===== src/rtl/fifo_rd_stream.sv =====
`default_nettype none
//============================================================================
// Module      : fifo_rd_stream
// Description : Read-side adapter for a synchronous FIFO with one cycle of
//               read latency. It issues the FIFO read strobe and captures the
//               returned word in the following cycle. The word is presented
//               on a valid/ready stream through a 2-entry skid buffer, which
//               sustains one beat per cycle. It flags FIFO underflow (sticky)
//               and counts delivered beats.
// Ports       : clk, rst           - clock, synchronous active-high reset
//               fifo_empty         - FIFO empty flag
//               fifo_underflow     - FIFO underflow flag (cycle after a read)
//               fifo_data_out      - FIFO read data (cycle after rd_en)
//               fifo_rd_en         - FIFO read strobe (combinational)
//               m_valid / m_ready  - stream handshake
//               m_data             - stream data (buffer head)
//               rd_count           - delivered beats, wraps
//               underflow_err      - sticky underflow indication
// Revision    : 1.0 - initial release
//============================================================================
module fifo_rd_stream #(
    parameter int FIFO_WIDTH = 16,
    parameter int COUNT_W    = 16
) (
    input  logic                  clk,
    input  logic                  rst,
    input  logic                  fifo_empty,
    input  logic                  fifo_underflow,
    input  logic [FIFO_WIDTH-1:0] fifo_data_out,
    output logic                  fifo_rd_en,
    output logic                  m_valid,
    input  logic                  m_ready,
    output logic [FIFO_WIDTH-1:0] m_data,
    output logic [COUNT_W-1:0]    rd_count,
    output logic                  underflow_err
);

    logic [1:0]            occ_q, occ_d;
    logic                  inflight_q;
    logic [FIFO_WIDTH-1:0] slot0_q, slot0_d;
    logic [FIFO_WIDTH-1:0] slot1_q, slot1_d;
    logic [COUNT_W-1:0]    rd_count_q;
    logic                  underflow_err_q;

    logic                  w_pop;
    logic                  w_push;
    logic [2:0]            w_committed;

    assign m_valid       = (occ_q != 2'd0);
    assign m_data        = slot0_q;
    assign rd_count      = rd_count_q;
    assign underflow_err = underflow_err_q;

    assign w_pop  = m_valid & m_ready;
    // An in-flight read lands this edge unless the FIFO flagged underflow.
    assign w_push = inflight_q & ~fifo_underflow;

    // Slots committed after this edge: buffered + in-flight - leaving now.
    // A pop implies occ >= 1, so the subtraction never wraps.
    assign w_committed = ({1'b0, occ_q} + {2'b00, inflight_q}) - {2'b00, w_pop};
    assign fifo_rd_en  = ~rst & ~fifo_empty & (w_committed < 3'd2);

    always_comb begin
        occ_d   = occ_q;
        slot0_d = slot0_q;
        slot1_d = slot1_q;
        case ({w_push, w_pop})
            2'b10: begin
                if (occ_q == 2'd0) begin
                    slot0_d = fifo_data_out;
                end else begin
                    slot1_d = fifo_data_out;
                end
                occ_d = occ_q + 2'd1;
            end
            2'b01: begin
                slot0_d = slot1_q;
                occ_d   = occ_q - 2'd1;
            end
            2'b11: begin
                // Occupancy unchanged; the new word joins behind the survivor.
                if (occ_q == 2'd1) begin
                    slot0_d = fifo_data_out;
                end else begin
                    slot0_d = slot1_q;
                    slot1_d = fifo_data_out;
                end
            end
            default: begin
            end
        endcase
    end

    always_ff @(posedge clk) begin
        if (rst) begin
            occ_q           <= 2'd0;
            inflight_q      <= 1'b0;
            slot0_q         <= '0;
            slot1_q         <= '0;
            rd_count_q      <= '0;
            underflow_err_q <= 1'b0;
        end else begin
            occ_q      <= occ_d;
            inflight_q <= fifo_rd_en;
            slot0_q    <= slot0_d;
            slot1_q    <= slot1_d;
            if (w_pop) begin
                rd_count_q <= rd_count_q + COUNT_W'(1);
            end
            if (inflight_q & fifo_underflow) begin
                underflow_err_q <= 1'b1;
            end
        end
    end

endmodule
`default_nettype wire


===== config.mk =====
export PLATFORM = asap7
export DESIGN_NAME = fifo_rd_stream
export DESIGN_NICKNAME = d
export VERILOG_FILES = /design/src/rtl/fifo_rd_stream.sv
export SDC_FILE = /design/constraint.sdc
export NUM_CORES = 1
export LEC_CHECK = 0
export BUFFER_PORTS_ARGS = -buffer_cell BUFx3_ASAP7_75t_R
export CORE_AREA = 1 1 9.8 10
export CORNER = TC
export CTS_CLUSTER_DIAMETER = 10
export DETAILED_ROUTE_END_ITERATION = 7
export DIE_AREA = 0 0 10.8 11
export PLACE_DENSITY_LB_ADDON = 0.1
export SYNTH_ARGS = -nofsm -noshare
export SYNTH_HDL_FRONTEND = slang
export SYNTH_SLANG_ARGS = --single-unit
export TNS_END_PERCENT = 50

===== constraint.sdc =====
# times in ps, capacitances in fF
create_clock -name clk -period 280 [get_ports clk]
set_clock_uncertainty 15 [all_clocks]
set_input_delay 28 -clock clk [delete_from_list [all_inputs] [get_ports clk]]
set_output_delay 28 -clock clk [all_outputs]
set_load 0.5 [all_outputs]

===== asap7_excerpts/config.mk =====
# Some lines of asap7/config.mk
# The design's config.mk overrides what is set with ?=.
export DONT_USE_CELLS          = *x1p*_ASAP7* *xp*_ASAP7*
export DONT_USE_CELLS          += SDF* ICG*
export MIN_ROUTING_LAYER       ?= M2
export MIN_CLK_ROUTING_LAYER   ?= M4
export MAX_ROUTING_LAYER       ?= M7

===== asap7_excerpts/tech.lef =====
# Some lines of asap7/lef/asap7_tech_1x_201209.lef
LAYER M2
  TYPE ROUTING ;
  DIRECTION HORIZONTAL ;
  WIDTH 0.018 ;
  PITCH 0.045 0.036 ;
END M2
LAYER M3
  TYPE ROUTING ;
  DIRECTION VERTICAL ;
  PITCH 0.036 ;
  WIDTH 0.018 ;
END M3
LAYER M4
  TYPE ROUTING ;
  DIRECTION HORIZONTAL ;
  PITCH 0.048 ;
  WIDTH 0.024 ;
END M4
LAYER M5
  TYPE ROUTING ;
  DIRECTION VERTICAL ;
  PITCH 0.048 ;
  WIDTH 0.024 ;
END M5
LAYER M6
  TYPE ROUTING ;
  DIRECTION HORIZONTAL ;
  PITCH 0.064 ;
  WIDTH 0.032 ;
END M6
LAYER M7
  TYPE ROUTING ;
  DIRECTION VERTICAL ;
  PITCH 0.064 ;
  WIDTH 0.032 ;
  TYPE ROUTING ;
  DIRECTION VERTICAL ;
END M7
# Some lines of asap7/lef/asap7sc7p5t_28_R_1x_220121a.lef
SITE asap7sc7p5t
  CLASS CORE ;
  SIZE 0.054 BY 0.270 ;
END asap7sc7p5t

===== asap7_excerpts/setRC.tcl =====
# Some lines of asap7/setRC.tcl
# kohm/um and fF/um, for estimates until the routed wires are extracted.
set_layer_rc -layer M2 -resistance 4.62311E-02 -capacitance 1.84542E-01
set_layer_rc -layer M3 -resistance 3.63251E-02 -capacitance 1.53955E-01
set_layer_rc -layer M4 -resistance 2.03083E-02 -capacitance 1.89434E-01
set_layer_rc -layer M5 -resistance 1.93005E-02 -capacitance 1.71593E-01
set_layer_rc -layer M6 -resistance 1.18619E-02 -capacitance 1.76146E-01
set_layer_rc -layer M7 -resistance 1.25311E-02 -capacitance 1.47030E-01
set_wire_rc -signal -resistance 3.23151E-02 -capacitance 1.73323E-01
set_wire_rc -clock -resistance 5.13971E-02 -capacitance 1.44549E-01

===== asap7_excerpts/cells.lib =====
/* An excerpt, not the whole library; the values are those that the flow read. It holds, for a
   selection of cell families, the type with the most instances after synthesis of run 1. It also
   covers part of the worst setup path after synthesis of run 1. Some of that path's arcs have their
   delay table, with only the index points near the path's slews and loads. All files have the units
   and conditions of the first. Other cells, attributes and tables are omitted. */
/* asap7/lib/NLDM/asap7sc7p5t_AO_RVT_TT_nldm_211120.lib.gz */
library (asap7sc7p5t_AO_RVT_TT_nldm_211120) {
  delay_model : table_lookup;
  capacitive_load_unit (1,ff);
  leakage_power_unit : "1pW";
  time_unit : "1ps";
  voltage_unit : "1V";
  nom_temperature : 25;
  nom_voltage : 0.7;
  operating_conditions (PVT_0P7V_25C) {
    process : 1;
    temperature : 25;
    voltage : 0.7;
  }
  cell (AO21x1_ASAP7_75t_R) {
    area : 0.08748;
    leakage_power () {
      value : 121.333;
    }
    pin (Y) {
      direction : output;
      function : "(A1 * A2) + (B)";
    }
    pin (A1) {
      direction : input;
      capacitance : 0.556025;
    }
    pin (A2) {
      direction : input;
      capacitance : 0.57002;
    }
    pin (B) {
      direction : input;
      capacitance : 0.570737;
    }
  }
}
/* asap7/lib/NLDM/asap7sc7p5t_INVBUF_RVT_TT_nldm_220122.lib.gz */
library (asap7sc7p5t_INVBUF_RVT_TT_nldm_211120) {
  lu_table_template (delay_template_7x7_x1) {
    variable_1 : input_net_transition;
    variable_2 : total_output_net_capacitance;
  }
  cell (BUFx3_ASAP7_75t_R) {
    area : 0.08748;
    pin (Y) {
      direction : output;
      function : "A";
      timing () {
        related_pin : "A";
        timing_sense : positive_unate;
        timing_type : combinational;
        cell_fall (delay_template_7x7_x1) {
          index_1 ("5, 10, 20");
          index_2 ("5.76, 11.52, 23.04");
          values ( \
            "22.6254, 29.2754, 41.9648", \
            "24.3236, 30.9962, 43.6936", \
            "27.9728, 34.4761, 47.1618" \
          );
        }
      }
    }
    pin (A) {
      direction : input;
      capacitance : 0.62959;
    }
  }
  cell (INVx1_ASAP7_75t_R) {
    area : 0.04374;
    leakage_power () {
      value : 51.1588;
    }
    pin (Y) {
      direction : output;
      function : "!A";
    }
    pin (A) {
      direction : input;
      capacitance : 0.619928;
    }
  }
}
/* asap7/lib/NLDM/asap7sc7p5t_OA_RVT_TT_nldm_211120.lib.gz */
library (asap7sc7p5t_OA_RVT_TT_nldm_211120) {
  lu_table_template (delay_template_7x7_x1) {
    variable_1 : input_net_transition;
    variable_2 : total_output_net_capacitance;
  }
  cell (OA211x2_ASAP7_75t_R) {
    area : 0.11664;
    leakage_power () {
      value : 158.446;
    }
    pin (Y) {
      direction : output;
      function : "(A1 * B * C) + (A2 * B * C)";
    }
    pin (A1) {
      direction : input;
      capacitance : 0.488092;
    }
    pin (A2) {
      direction : input;
      capacitance : 0.516908;
    }
    pin (B) {
      direction : input;
      capacitance : 0.393812;
    }
    pin (C) {
      direction : input;
      capacitance : 0.404454;
    }
  }
  cell (OA21x2_ASAP7_75t_R) {
    area : 0.10206;
    pin (Y) {
      direction : output;
      function : "(A1 * B) + (A2 * B)";
      timing () {
        related_pin : "A2";
        timing_sense : positive_unate;
        timing_type : combinational;
        cell_rise (delay_template_7x7_x1) {
          index_1 ("10, 20");
          index_2 ("1.44, 2.88");
          values ( \
            "21.9589, 25.6327", \
            "25.0815, 28.7889" \
          );
        }
      }
    }
    pin (A1) {
      direction : input;
      capacitance : 0.554684;
    }
    pin (A2) {
      direction : input;
      capacitance : 0.584891;
    }
    pin (B) {
      direction : input;
      capacitance : 0.572654;
    }
  }
}
/* asap7/lib/NLDM/asap7sc7p5t_SEQ_RVT_TT_nldm_220123.lib */
library (asap7sc7p5t_SEQ_RVT_TT_nldm_220123) {
  lu_table_template (delay_template_7x7) {
    variable_1 : input_net_transition;
    variable_2 : total_output_net_capacitance;
  }
  cell (DFFHQNx1_ASAP7_75t_R) {
    area : 0.2916;
    leakage_power () {
      value : 229.737;
    }
    pin (QN) {
      direction : output;
      function : "IQN";
      timing () {
        related_pin : "CLK";
        timing_sense : non_unate;
        timing_type : rising_edge;
        cell_fall (delay_template_7x7) {
          index_1 ("5, 10");
          index_2 ("1.44, 2.88, 5.76, 11.52");
          values ( \
            "50.6291, 58.9449, 71.3712, 92.0028", \
            "52.3665, 60.6831, 73.1098, 93.7363" \
          );
        }
      }
    }
    pin (CLK) {
      direction : input;
      capacitance : 0.474736;
    }
    pin (D) {
      direction : input;
      capacitance : 0.558822;
    }
    ff (IQN,IQNN) {
      clocked_on : "CLK";
      next_state : "!D";
    }
  }
}
/* asap7/lib/NLDM/asap7sc7p5t_SIMPLE_RVT_TT_nldm_211120.lib.gz */
library (asap7sc7p5t_SIMPLE_RVT_TT_nldm_211120) {
  lu_table_template (delay_template_7x7_x1) {
    variable_1 : input_net_transition;
    variable_2 : total_output_net_capacitance;
  }
  cell (NAND2x1_ASAP7_75t_R) {
    area : 0.08748;
    leakage_power () {
      value : 91.2355;
    }
    pin (Y) {
      direction : output;
      function : "(!A) + (!B)";
    }
    pin (A) {
      direction : input;
      capacitance : 0.990183;
    }
    pin (B) {
      direction : input;
      capacitance : 0.990331;
    }
  }
  cell (NOR3x1_ASAP7_75t_R) {
    area : 0.16038;
    pin (Y) {
      direction : output;
      function : "(!A * !B * !C)";
      timing () {
        related_pin : "B";
        timing_sense : negative_unate;
        timing_type : combinational;
        cell_rise (delay_template_7x7_x1) {
          index_1 ("10, 20");
          index_2 ("0.72, 1.44, 2.88");
          values ( \
            "12.7864, 15.692, 21.4323", \
            "15.1788, 18.3247, 24.1091" \
          );
        }
      }
    }
    pin (A) {
      direction : input;
      capacitance : 1.31584;
    }
    pin (B) {
      direction : input;
      capacitance : 1.27821;
    }
    pin (C) {
      direction : input;
      capacitance : 1.2352;
    }
  }
}

=== Cells and area after synthesis of run 1, for the excerpt's cell types ===
{| class="wikitable"
|+ Instances and area
! library cell !! count !! area of all instances (um^2)
|-
| DFFHQNx1 || 52 || 15.163
|-
| INVx1 || 41 || 1.793
|-
| AO21x1 || 29 || 2.537
|-
| OA211x2 || 18 || 2.100
|-
| NAND2x1 || 17 || 1.487
|-
| OA21x2 || 6 || 0.612
|-
| BUFx3 || 4 || 0.350
|-
| NOR3x1 || 3 || 0.481
|-
| types not in the excerpt (21) || 110 || 12.903
|-
| total || 280 || 37.427
|}

=== Cell delays on the worst setup path before layout of run 1 ===
No wires, ideal clock.

* Kind: register -> register
* Launch clock arrival: 0.0 ps

{| class="wikitable"
|+ Arc by arc
! library cell !! arc !! transitions !! input transition (ps) !! fanout !! output load (fF) !! cell delay (ps)
|-
| DFFHQNx1 || CLK->QN || rise->fall || 0.0 || 5 || 3.69 || 60.7
|-
| OR4x1 || A->Y || fall->fall || 40.1 || 1 || 0.63 || 40.1
|-
| BUFx3 || A->Y || fall->fall || 13.7 || 9 || 6.64 || 26.7
|-
| NOR3x1 || B->Y || fall->rise || 19.4 || 4 || 2.66 || 23.1
|-
| AND5x1 || E->Y || rise->rise || 35.7 || 1 || 0.58 || 44.0
|-
| OA21x2 || A2->Y || rise->rise || 15.7 || 1 || 0.56 || 21.5
|}

* Arrival: 216.1 ps
* Required time: 247.1 ps
* Slack: 31.1 ps

==> flow_metrics.py, run 1 <==
metrics = {
    "layout": {
        "syn2layout_area_growth_pct": 29.1,
        "drive_above_1_share": 0.465,
        "final_util": 0.620,
        "n_antenna_cell": 0,
        "fin_nets": 409,
        "fin_area_um2": 48.3,
    },
    "run": {
        "drv_cap": 0,
    },
    "setup_path": {
        "cp.arrival_ps": 227,
        "crit_slowest_cell": "DFFHQNx1",
        "cp_max_fo": 4,
        "worstReg2RegEnd": "m_data[5]$_SDFFE_PP0P_",
        "crit_chain": "BUFx3, OA21x2, AO21x1, AND3x1, BUFx3",
        "path_class": "flip-flop to primary output",
        "slowest_delay_ps": 63,
        "cp-start-kind": "flip-flop",
        "required_ps": 237,
        "path_common_cell": "BUFx3",
        "rr_startpoint": "occ_q[1]$_SDFFE_PP0P_",
        "ff2ff_path_depth": 7,
        "critPathCaptureType": "primary output",
        "rrSetupSlack_ps": 20,
    },
    "floorplan": {
        "coreArea_um2": 77.9,
        "die_x_um": 10.8,
        "fp-row-count": 33,
        "die_y_um": 11,
        "io_pins": 56,
        "start_util": 0.480,
        "dieArea_um2": 119,
    },
    "pwr": {
        "peakVddDrop_mv": 3.12,
        "power_density_nw_per_um2": 9540,
        "p_leak_uw": 0.0475,
    },
    "yosys": {
        "synth_xor_xnor_area_share": 0.0214,
        "synth_cell_types": 29,
        "seq_area_frac_synth": 0.405,
        "synth-simple-area-share": 0.243,
        "synthAdderAreaFrac": 0,
        "synth_area_leaders": "DFFHQNx1 41%, NAND3x1 6.9%, AO21x1 6.8%, OA211x2 5.6%, AO32x1 5.0%",
        "syn_inst": 280,
        "syn_area_per_cell_um2": 0.134,
        "synthFlopType": "DFFHQNx1",
        "yosys.area.top_type": "DFFHQNx1",
        "synth_area_um2": 37.4,
        "synth_compound_area_frac": 0.217,
        "synth_comb_area_leader": "simple AND/OR/NAND/NOR gates",
        "ys_ff_latch": 52,
        "yosys.area.top_type_share": 0.405,
        "synthArstFlopShare": 0,
        "yosys_warnings": 1,
        "syn_nets": 301,
    },
    "sta": {
        "slew_headroom": 0.638,
        "fin_crit_ps": 270,
        "rsz0062_at_grt": "no",
        "hold_viol_final": 0,
        "whs_ps": 1.61,
        "finalMaxSlewViolations": 0,
        "finalCritPeriodShare": 0.963,
        "worst_slew_pin_slew_ps": 116,
        "fin_tns_setup_ps": 0,
        "fmax_mhz": 3710,
        "setup_violations": 0,
    },
    "global_route": {
        "grt_pass1_vias": 2663,
        "grt_pass1_wl_um": 1140,
        "overflow": 0,
        "grt_start_max_net_pins": 33,
        "grt.total_usage": 0.0734,
    },
    "route": {
        "wl_per_cell_um": 1.55,
        "totalWireLength_um": 704,
        "vias": 2859,
        "post_drt_via_cell_ratio": 6.28,
        "drtIter0Drc": 64,
        "dr.pass1.iters": 3,
        "drc": 0,
        "ant_nets": 0,
    },
    "outcome": {
        "status": "finished clean",
    },
    "placement": {
        "gp_congestion": 0.512,
        "placed_area_um2": 43.2,
        "place_hpwl_um": 458,
        "io_buffers": 55,
    },
    "clocking": {
        "clock_path_buffers": 2,
        "root_buffer": "BUFx2",
        "tritoncts": "done",
        "cts.htree.levels": 2,
        "clk_latency_ps": 60,
        "cts.clk_slew.worst_paths_ps": 51,
        "cts_buffers": 5,
        "cts.sinks": 52,
    },
    "min_path": {
        "min_delay_worst_endpoint": "m_data[6]$_SDFFE_PP0P_",
        "hp-start": "fifo_data_out[6]",
        "hp-class": "primary input to flip-flop",
        "worstHoldPathCells": 4,
    },
}
flip-flops by register name, summed over array words and instances, names as in the netlist:
signal         count
inflight_q         1
underflow_err      1
slot1_q           16
m_data            16
occ_q              2
rd_count          16
cell usage in the layout, fill, tap and decap left out:
cell and count:
AND3x1 8, OAI21x1 1, AND3x2 2, AO32x1 16
OR3x1 7, NOR3x1 3, DFFHQNx1 52, AO21x1 29
BUFx24 1, BUFx2 60, AND2x4 1, NAND2x2 1
BUFx3 66, AND5x1 3, OR4x1 6, OA21x2 6
BUFx6f 4, AND4x1 2, INVx5 2, OR5x1 1
OA31x2 2, AND2x2 7, NOR2x1 6, OA211x2 18
NAND2x1 17, NAND3x1 16, AO31x2 2, XNOR2x2 5
OR2x2 4, INVx1 41
layout make-up:
| class | count | area, µm² |
|---|---|---|
| clock buffer | 7 | 0.875 |
| sequential | 52 | 15.2 |
| clock inverter | 1 | 0.102 |
| inverter | 42 | 1.90 |
| tap | 66 | 1.92 |
| fill | 458 | 29.6 |
| timing repair buffer | 124 | 10.3 |
| multi-input combinational | 163 | 18.1 |
worst max-delay path, delay by kind of cell (launching register included):
family	cells	cell delay, ps
buf+inv	2	40
compound gates	2	39
simple gates	1	25
flops	1	63
through the flow:
| step | total power [µW] | cells | setup slack, ps |
|---|---|---|---|
| after floorplan | 307 | 280 | 31.1 |
| after global placement | 324 | 391 | 24.5 |
| after detailed placement | 325 | 391 | 23.4 |
| after CTS | 461 | 444 | 2.30 |
| after global routing | 474 | 455 | 0.0369 |
| final | 461 | 455 | 10.5 |
power breakdown:
part	switching (µW)	leakage (µW)	internal (µW)
Clock	75.0	0.00125	59.6
Combinational	41.1	0.0348	49.4
Sequential	4.14	0.0114	232
cell families (layout without fill, tap and decap cells):
logic type,Yosys count,count (layout)
AO/OA/AOI/OAI,74,74
XOR/XNOR,5,5
buffers and inverters,65,174
flip-flops,52,52
AND/OR/NAND/NOR,84,84
worst max-delay path by stage:
stage / start / cells past startpoint / to / slack, ps
2_1_floorplan: rd_count[4]$_SDFFE_PP0P_ / 5 / rd_count[14]$_SDFFE_PP0P_ / 31
3_3_place_gp: rd_count[3]$_SDFFE_PP0P_ / 5 / rd_count[10]$_SDFFE_PP0P_ / 25
3_5_place_dp: rd_count[3]$_SDFFE_PP0P_ / 5 / rd_count[10]$_SDFFE_PP0P_ / 23
4_1_cts: occ_q[1]$_SDFFE_PP0P_ / 5 / fifo_rd_en / 2
5_1_grt: occ_q[1]$_SDFFE_PP0P_ / 5 / fifo_rd_en / 0.04
6_report: occ_q[1]$_SDFFE_PP0P_ / 5 / fifo_rd_en / 10
cells in the mapped netlist (7+ instances only):
cell / instances
AND2x2: 7
AND3x1: 8
AO21x1: 29
AO32x1: 16
BUFx2: 11
BUFx6f: 8
DFFHQNx1: 52
INVx1: 41
NAND2x1: 17
NAND3x1: 16
OA211x2: 18
OR3x1: 7
what timing repair did:
| item | in CTS | in global routing |
|---|---|---|
| pin swaps | 0 | 0 |
| resized for setup | 0 | 0 |
| hold buffers | 44 | 10 |
| endpoints found under the setup margin | 1 | 1 |
| hold endpoints to repair | 37 | 10 |
| setup buffers | 1 | 1 |
| gates cloned | 0 | 0 |
metal layers:
layer,vias to the layer above,global-route usage,routed length [µm]
M1,1182,-,-
M2,1518,0.165,281
M3,128,0.144,334
M4,31,0.0287,66
M5,0,0.0220,22
M6,0,0,0
M7,-,0,0
No activity file was read; power rests on OpenSTA's default activity.
==> run 2, diff against run 1 <==
--- a/config.mk
+++ b/config.mk
@@ -6,11 +6,13 @@
 export NUM_CORES = 1
 export LEC_CHECK = 0
 export BUFFER_PORTS_ARGS = -buffer_cell BUFx3_ASAP7_75t_R
+export CAP_MARGIN = 20
 export CORE_AREA = 1 1 9.8 10
 export CORNER = TC
 export CTS_CLUSTER_DIAMETER = 10
 export DETAILED_ROUTE_END_ITERATION = 7
 export DIE_AREA = 0 0 10.8 11
+export GPL_TIMING_DRIVEN = 0
 export PLACE_DENSITY_LB_ADDON = 0.1
 export SYNTH_ARGS = -nofsm -noshare
 export SYNTH_HDL_FRONTEND = slang
==> flow_metrics.py, run 2 (synthesis results as in run 1) <==
metrics = {
    "clocking": {
        "cts_buffers": 5,
        "cts.htree.levels": 2,
        "cts.sinks": 52,
        "root_buffer": "BUFx2",
        "cts.clk_slew.worst_paths_ps": 51,
        "cts_setup_buffers": 0,
        "clk_latency_ps": 59,
        "clock_path_buffers": 2,
        "tritoncts": "done",
    },
    "sta": {
        "slew_headroom": 0.799,
        "rsz0062_at_grt": "no",
        "fin_tns_setup_ps": 0,
        "setup_violations": 0,
        "hold_viol_final": 0,
        "finalMaxSlewViolations": 0,
        "worst_slew_pin_slew_ps": 64.2,
        "finalCritPeriodShare": 0.959,
        "fmax_mhz": 3720,
        "fin_crit_ps": 269,
    },
    "global_route": {
        "overflow": 0,
        "grt_start_max_net_pins": 17,
        "grt_pass1_wl_um": 1230,
        "grt.total_usage": 0.0801,
        "grt_pass1_vias": 2716,
    },
    "setup_path": {
        "rr_startpoint": "rd_count[4]$_SDFFE_PP0P_",
        "cp-start-kind": "flip-flop",
        "required_ps": 237,
        "cp_max_fo": 8,
        "cp.arrival_ps": 226,
        "path_class": "flip-flop to primary output",
        "critPathCaptureType": "primary output",
        "startpoint": "occ_q[1]$_SDFFE_PP0P_",
    },
    "route": {
        "drtIter0Drc": 52,
        "wl_per_cell_um": 1.65,
        "ant_nets": 0,
        "wl_m2_um": 304,
        "vias": 2811,
        "dr.pass1.iters": 3,
        "post_drt_via_cell_ratio": 6.16,
        "m3_length_um": 356,
        "m4_length_um": 71,
        "totalWireLength_um": 754,
        "drc": 0,
    },
    "layout": {
        "final_cells": 456,
        "final_common_cell": "BUFx2",
        "final_util": 0.623,
        "drive_above_1_share": 0.467,
        "n_antenna_cell": 0,
        "mostFrequentLayoutCells": "64 x BUFx2, 59 x BUFx3, 52 x DFFHQNx1, 41 x INVx1, 29 x AO21x1",
        "fin_area_um2": 48.6,
        "syn2layout_area_growth_pct": 29.8,
        "fin_nets": 410,
    },
    "min_path": {
        "hp-start": "fifo_data_out[6]",
        "hp-class": "primary input to flip-flop",
    },
    "floorplan": {
        "fp-row-count": 33,
        "start_util": 0.480,
        "dieArea_um2": 119,
        "die_y_um": 11,
        "die_x_um": 10.8,
        "coreArea_um2": 77.9,
        "io_pins": 56,
    },
    "pwr": {
        "pwr-share-clk": 0.287,
        "switchingPower_uw": 122,
        "intPower_uw": 346,
        "p_leak_uw": 0.0479,
        "seq_power_share": 0.505,
        "sw_frac_of_total": 0.261,
        "peakVddDrop_mv": 3.23,
        "power_density_nw_per_um2": 9630,
        "finalPower_uw": 468,
        "combPwrFrac": 0.208,
    },
    "placement": {
        "io_buffers": 55,
        "placed_area_um2": 44.2,
        "placed_cells": 401,
        "gp_congestion": 0.537,
        "place_hpwl_um": 513,
    },
    "outcome": {
        "status": "finished clean",
    },
    "run": {
        "drv_cap": 0,
    },
}
[run 2: final cells by class]
type / instances / area (µm²)
clock inverter: 1 / 0.102
fill: 441 / 29.4
timing repair buffer: 102 / 8.24
clock buffer: 7 / 0.875
inverter: 42 / 1.90
multi-input combinational: 163 / 18.1
buffer: 23 / 2.32
tap: 66 / 1.92
sequential: 52 / 15.2
[run 2: path summary, 6_finish.rpt]
| path | to | slack [ps] | depth (start not counted) |
|---|---|---|---|
| min | m_data[6]$_SDFFE_PP0P_ | 2 | 4 |
| min reg2reg | m_data[15]$_SDFFE_PP0P_ | 48 | 2 |
| max reg2reg | rd_count[14]$_SDFFE_PP0P_ | 14 | 5 |
| max | fifo_rd_en | 11 | 5 |
[run 2: timing repair]
| item | 4_1_cts | 5_1_grt |
|---|---|---|
| hold buffers | 41 | 6 |
| resized for setup | 0 | 0 |
| endpoints found under the setup margin | 0 | 0 |
| endpoints found under the hold margin | 36 | 6 |
[run 2: per-stage QoR]
step | setup slack, ps | hold WS [ps]
2_1_floorplan | 31.1 | 9.87
3_3_place_gp | 18.7 | 29.0
3_5_place_dp | 17.3 | 29.2
4_1_cts | 8.74 | 0.281
5_1_grt | 1.11 | 0.0267
6_report | 11.4 | 1.99
[run 2: power groups by stage]
stage                     Sequential, µW  Combinational [µW]  Clock (µW)
after global routing                 237                 102         142
after CTS                            236                96.5         135
final                                236                97.5         134
after floorplan                      246                61.0           0
after global placement               247                86.4           0
after detailed placement             247                86.8           0
[run 2: layer usage]
metal  GRT usage  vias up  share of wire
M1             -     1184              -
M2         0.184     1471           0.40
M3         0.156      129           0.47
M4        0.0308       27          0.094
M5        0.0213        0          0.029
M6             0        0              0
M7             0        -              0
[run 2: worst max-delay path: stages, from the launching register on]
cell      delay [ps]
DFFHQNx1          62
BUFx6f            23
OA21x2            22
AO21x1            18
AND3x1            25
BUFx3             17
